## src/rtl/h_motor_step_monitor.sv

```systemverilog
// Horizontal slip-scan monitor: rebuilds motor position, slip progress and radar stop/start
// events from the motor controller outputs, and emits a per-scan summary on event_done.
module h_motor_step_monitor #(
   parameter int unsigned POS_W      = 32,
   parameter int unsigned SS_MIN_CYC = 4
) (
   input  logic             clk,
   input  logic             rst,
   input  logic             data_update,
   input  logic [31:0]      pulses_per_slip,
   input  logic             clear_pos,
   input  logic             h_pwm_pulse,
   input  logic             h_pwm_dir,
   input  logic             radar_ss,
   input  logic             event_done,
   output logic [POS_W-1:0] position,
   output logic [31:0]      step_in_slip,
   output logic [31:0]      slip_cnt,
   output logic             slip_done,
   output logic             radar_stop_evt,
   output logic             radar_start_evt,
   output logic             radar_active,
   output logic             err_step_in_dwell,
   output logic             busy,
   output logic [31:0]      scan_slips,
   output logic [31:0]      scan_pairs,
   output logic             summary_valid
);

   localparam logic [1:0]  SS_LOW    = 2'd0;
   localparam logic [1:0]  SS_HIGH   = 2'd1;
   localparam logic [1:0]  SS_CHECK  = 2'd2;
   localparam logic [15:0] SS_MIN_W  = 16'(SS_MIN_CYC);

   // [0],[1] synchroniser stages, [2] edge-detect history
   logic [2:0]       pulse_sync_q, ss_sync_q;
   logic [1:0]       dir_sync_q;
   logic             step_q, step_dir_q, accept_q;
   logic [1:0]       ss_state_q, ss_state_d;
   logic [15:0]      width_q, width_d;
   logic             accept;
   logic [31:0]      ppslip_q;

   logic [POS_W-1:0] pos_q, pos_d;
   logic [31:0]      sis_q, sis_d, slip_q, slip_d, pairs_q, pairs_d;
   logic [31:0]      scan_slips_q, scan_slips_d, scan_pairs_q, scan_pairs_d;
   logic             slip_done_q, slip_done_d, stop_q, stop_d, start_q, start_d;
   logic             active_q, active_d, err_q, err_d, busy_q, busy_d, valid_q, valid_d;
   logic             step_eff, ss_rise, ss_fall;

   assign ss_rise  = ss_sync_q[1] & ~ss_sync_q[2];
   assign ss_fall  = ~ss_sync_q[1] & ss_sync_q[2];
   assign step_eff = step_q & ~clear_pos;

   always_comb begin
      ss_state_d = ss_state_q;
      width_d    = width_q;
      accept     = 1'b0;
      case (ss_state_q)
         SS_LOW: begin
            if (ss_rise) begin
               ss_state_d = SS_HIGH;
               width_d    = '0;
            end
         end
         SS_HIGH: begin
            if (width_q != 16'hFFFF) width_d = width_q + 16'd1;
            if (ss_fall) ss_state_d = SS_CHECK;
         end
         SS_CHECK: begin
            accept     = (width_q >= SS_MIN_W);
            ss_state_d = SS_LOW;
         end
         default: ss_state_d = SS_LOW;
      endcase
   end

   always_comb begin
      pos_d        = pos_q;
      sis_d        = sis_q;
      slip_d       = slip_q;
      slip_done_d  = 1'b0;
      pairs_d      = pairs_q;
      stop_d       = accept_q & active_q;
      start_d      = accept_q & ~active_q;
      active_d     = accept_q ? ~active_q : active_q;
      err_d        = err_q | (step_eff & ~active_q);
      busy_d       = busy_q | step_eff;
      scan_slips_d = scan_slips_q;
      scan_pairs_d = scan_pairs_q;
      valid_d      = 1'b0;

      if (step_eff) pos_d = step_dir_q ? pos_q + POS_W'(1) : pos_q - POS_W'(1);
      if (step_eff && ppslip_q != 32'd0) begin
         if (sis_q + 32'd1 >= ppslip_q) begin
            sis_d       = '0;
            slip_d      = slip_q + 32'd1;
            slip_done_d = 1'b1;
         end else begin
            sis_d = sis_q + 32'd1;
         end
      end
      if (start_d) pairs_d = pairs_q + 32'd1;

      // Summary takes the values that include this cycle's step/strobe, before any clear
      if (event_done) begin
         scan_slips_d = slip_d;
         scan_pairs_d = pairs_d;
         valid_d      = 1'b1;
         sis_d        = '0;
         slip_d       = '0;
         pairs_d      = '0;
         busy_d       = 1'b0;
         active_d     = 1'b1;
      end
      if (clear_pos) begin
         pos_d   = '0;
         sis_d   = '0;
         slip_d  = '0;
         pairs_d = '0;
         err_d   = 1'b0;
      end
   end

   always_ff @(posedge clk or posedge rst) begin
      if (rst) begin
         pulse_sync_q <= '0;
         ss_sync_q    <= '0;
         dir_sync_q   <= '0;
         step_q       <= 1'b0;
         step_dir_q   <= 1'b0;
         accept_q     <= 1'b0;
         ss_state_q   <= SS_LOW;
         width_q      <= '0;
         ppslip_q     <= '0;
         pos_q        <= '0;
         sis_q        <= '0;
         slip_q       <= '0;
         pairs_q      <= '0;
         slip_done_q  <= 1'b0;
         stop_q       <= 1'b0;
         start_q      <= 1'b0;
         active_q     <= 1'b1;
         err_q        <= 1'b0;
         busy_q       <= 1'b0;
         scan_slips_q <= '0;
         scan_pairs_q <= '0;
         valid_q      <= 1'b0;
      end else begin
         pulse_sync_q <= {pulse_sync_q[1:0], h_pwm_pulse};
         ss_sync_q    <= {ss_sync_q[1:0], radar_ss};
         dir_sync_q   <= {dir_sync_q[0], h_pwm_dir};
         step_q       <= pulse_sync_q[1] & ~pulse_sync_q[2];
         step_dir_q   <= dir_sync_q[1];
         accept_q     <= accept;
         ss_state_q   <= ss_state_d;
         width_q      <= width_d;
         if (data_update) ppslip_q <= pulses_per_slip;
         pos_q        <= pos_d;
         sis_q        <= sis_d;
         slip_q       <= slip_d;
         pairs_q      <= pairs_d;
         slip_done_q  <= slip_done_d;
         stop_q       <= stop_d;
         start_q      <= start_d;
         active_q     <= active_d;
         err_q        <= err_d;
         busy_q       <= busy_d;
         scan_slips_q <= scan_slips_d;
         scan_pairs_q <= scan_pairs_d;
         valid_q      <= valid_d;
      end
   end

   assign position          = pos_q;
   assign step_in_slip      = sis_q;
   assign slip_cnt          = slip_q;
   assign slip_done         = slip_done_q;
   assign radar_stop_evt    = stop_q;
   assign radar_start_evt   = start_q;
   assign radar_active      = active_q;
   assign err_step_in_dwell = err_q;
   assign busy              = busy_q;
   assign scan_slips        = scan_slips_q;
   assign scan_pairs        = scan_pairs_q;
   assign summary_valid     = valid_q;

endmodule

```

## config.mk

```make
export PLATFORM = ihp-sg13g2
export DESIGN_NAME = h_motor_step_monitor
export DESIGN_NICKNAME = d
export VERILOG_FILES = /design/src/rtl/h_motor_step_monitor.sv
export SDC_FILE = /design/constraint.sdc
export NUM_CORES = 1
export LEC_CHECK = 0
export BUFFER_PORTS_ARGS = -buffer_cell sg13g2_buf_2
export CORE_UTILIZATION = 53
export DETAILED_ROUTE_END_ITERATION = 8
export PLACE_DENSITY_LB_ADDON = 0.15
export SETUP_SLACK_MARGIN = 0.1
export SLEW_MARGIN = 20
export SYNTH_ARGS = -nofsm -noshare
export SYNTH_HDL_FRONTEND = slang
export SYNTH_SLANG_ARGS = --single-unit
```

## constraint.sdc

```tcl
create_clock -name clk -period 5.73 [get_ports clk]
set_clock_uncertainty 0.15 [all_clocks]
set_input_delay 1.146 -clock clk [delete_from_list [all_inputs] [get_ports clk]]
set_output_delay 1.146 -clock clk [all_outputs]
set_load 0.005 [all_outputs]
```

==> impl_metrics.toml <==
[outcome]
status = "complete, no violations"

[global_route]
grt_antenna_before_repair = 0
grt_start_max_net_pins = 9
grt_use_total_pct = 10.61
grt_pass1_wl_mm = 84.56
overflow = 0
grt_pass1_vias = 12480

[layout]
drive_gt1_share_pct = 14.11
syn2layout_area_growth_pct = 14.12
layout.nets = 1962
n_antenna_cell = 0

[synth]
synth_area_leaders = "dfrbpq_1 49%, nor2_1 6.5%, o21ai_1 4.9%"
ys_seq_elements = 260
netlist_area_mm2 = 0.02622
syn-num-nets = 1709
synth_common_cells = "260 x dfrbpq_1, 236 x nor2_1, 142 x o21ai_1"
synth-seq-area-share_pct = 48.58
synth_cell_type_count = 32
syn_area_per_cell_um2 = 15.71
syn-instance-count = 1669
yosysTopAreaCell = "dfrbpq_1"
yosysTopAreaCellShare_pct = 48.58
synth_most_common_cell = "dfrbpq_1"
yosys_warnings = 1
ys.flop_type = "dfrbpq_1"

[power]
finalPower_mw = 4.603
irDropWorstVdd_v = 0.002556
internal-power_mw = 3.802
p_leak_nw = 1345
clock_power_share_pct = 36.8
power_frac_comb_pct = 6.6
power.share.sequential_pct = 56.6
switching_share_pct = 17.38
p_switching_uw = 800.2
powerDensity_mw_per_mm2 = 153.8

[drt]
avgRoutedWirePerCell_um = 28.16
wl_metal2_mm = 28.21
vias = 12565
drc = 0
via_per_inst = 6.517
ant_nets = 0
drt_iter0_drc = 837
wl_metal4_mm = 1.800
firstDrtPassIters = 4
dr_wl_metal3_mm = 24.28
wl_mm = 54.29

[floorplanning]
n_tap_cell = 0
die_w_um = 257.4
pin_count = 207
start_util_pct = 53.93
dieArea_mm2 = 0.06626
core_mm2 = 0.04862
row_count = 58
die_y_um = 257.4

[timing]
drv_fanout = 0
slew_headroom_pct = 77.63
rsz0062_at_grt = "no"
drv_slew = 0
min_period_over_period_pct = 65.51
clock.fmax_ghz = 0.2664
tightest_slew_ns = 0.5610
setup_viol = 0
finalHoldViolations = 0
timing.setup.tns_ns = 0
period_needed_ns = 3.754

[worst_setup_path]
worstSetupStartpointType = "flop"
end_kind = "flop"
path_class = "flop to flop"
worstPathMaxFanout = 8
cp_data_arrival_time_ns = 3.79
cp.required_ns = 5.76

[worst_hold_path]
hold_class = "flop to flop"

[clock_tree]
clkSinkCount = 260
cts_tree = "done"
clkTransAtPathRegs_ns = 0.03
root_buffer = "buf_8"
ctsResizeCount = 0
cts_buffer_depth = 3
insertion_delay_ns = 0.31
cts_setup_buffers = 0
cts_hold_buf = 0
cts_made_buffers = 42
cts_htree_levels = 3

[placement]
portBuffers = 206
gp_congestion = 0.4966
dp_hpwl_mm = 42.11

[run]
maxCapViolations = 0
==> worst paths after layout <==
| kind | cells past startpoint | slack [ns] | to | start |
|---|---|---|---|---|
| worst min-delay path | 0 | 0.04 | step_dir_q | dir_sync_q[1] |
| min in group asynchronous | 2 | 0.94 | ppslip_q[27] | rst |
| max in group asynchronous | 8 | 3.14 | scan_pairs[22] | rst |
| worst max register to register | 16 | 1.98 | step_in_slip[17] | step_in_slip[13] |
| worst min register to register | 0 | 0.04 | step_dir_q | dir_sync_q[1] |
| worst max-delay path | 16 | 1.98 | step_in_slip[17] | step_in_slip[13] |
==> critical path, stage by stage (launching register included) <==
cell and delay [ns]:
dfrbpq_1 0.24, nand4_1 0.35, nor4_1 0.34, buf_1 0.24, nand3_1 0.18, a22oi_1 0.13, nand4_1 0.14, a221oi_1 0.19
o21ai_1 0.11, a21o_1 0.16, a21oi_1 0.29, buf_1 0.24, buf_1 0.19, buf_1 0.21, buf_1 0.20, nand4_1 0.15
a22oi_1 0.11
==> cell usage in the layout (no fill, tap or decap), drive strengths merged <==
cell type    n
o21ai      142
mux2        34
xnor2       49
nor3        40
nand2b      29
buf        400
or4          7
or3          7
inv         74
nand3b      14
nor2       236
and3        16
a21o        14
nand2      121
and2        45
or2          9
nand3       66
xor2        48
and4        23
nor4        40
dfrbpq     260
a22oi       19
a221oi      16
nand4       60
a21oi      139
nor2b       20
==> power by group through the flow <==
stage	Combinational (mW)	Clock, mW	Sequential, mW
2_1_floorplan	0.213	0	2.61
3_3_place_gp	0.298	0	2.62
3_5_place_dp	0.303	0	2.62
4_1_cts	0.305	1.70	2.61
5_1_grt	0.340	1.77	2.61
6_report	0.303	1.69	2.61
==> through the flow <==
step	cell area [µm²]	hold WS, ns	setup slack, ns	std cells	utilization (%)
6_report	29920	0.04100	1.976	1928	61.54
5_1_grt	29920	0.04534	1.682	1928	61.54
4_1_cts	29920	0.04128	2.067	1928	61.54
3_5_place_dp	27880	0.03422	2.097	1878	57.35
3_3_place_gp	27880	0.03493	2.236	1878	57.35
2_1_floorplan	26220	0.03358	2.004	1669	-
==> final cells by class <==
| cell class | instances | area [µm²] |
|---|---|---|
| clock inverters | 1 | 10.89 |
| fillers | 2491 | 18700 |
| clock buffers | 49 | 2027 |
| multi-input cells | 1194 | 11820 |
| inverters | 73 | 404.6 |
| repair buffers | 351 | 2921 |
| flip-flops and latches | 260 | 12740 |
==> logic make-up after synthesis <==
| group | count (synthesis) | synth area share, % |
|---|---|---|
| compound gates | 330 | 12.09 |
| xor+xnor | 97 | 5.370 |
| buf+inv | 215 | 6.339 |
| flops | 260 | 48.58 |
| mux | 34 | 2.353 |
| simple gates | 733 | 25.26 |
==> registers in the layout, summed over array words and instances (netlist names), 3 cells and up <==
| name | cells |
|---|---|
| pairs_q | 32 |
| position | 32 |
| ppslip_q | 32 |
| scan_pairs | 32 |
| scan_slips | 32 |
| slip_cnt | 32 |
| step_in_slip | 32 |
| width_q | 16 |
| pulse_sync_q | 3 |
| ss_sync_q | 3 |
==> layer usage <==
metal / up-vias / part of all wire [%] / track usage, %
Metal2: 5786 / 52 / 26.46
Metal4: 2 / 3.3 / 0.1632
Metal3: 318 / 45 / 16.74
Metal1: 6459 / - / -
Metal5: - / 0.0018 / 0
Power figures use the tool's default switching activity.
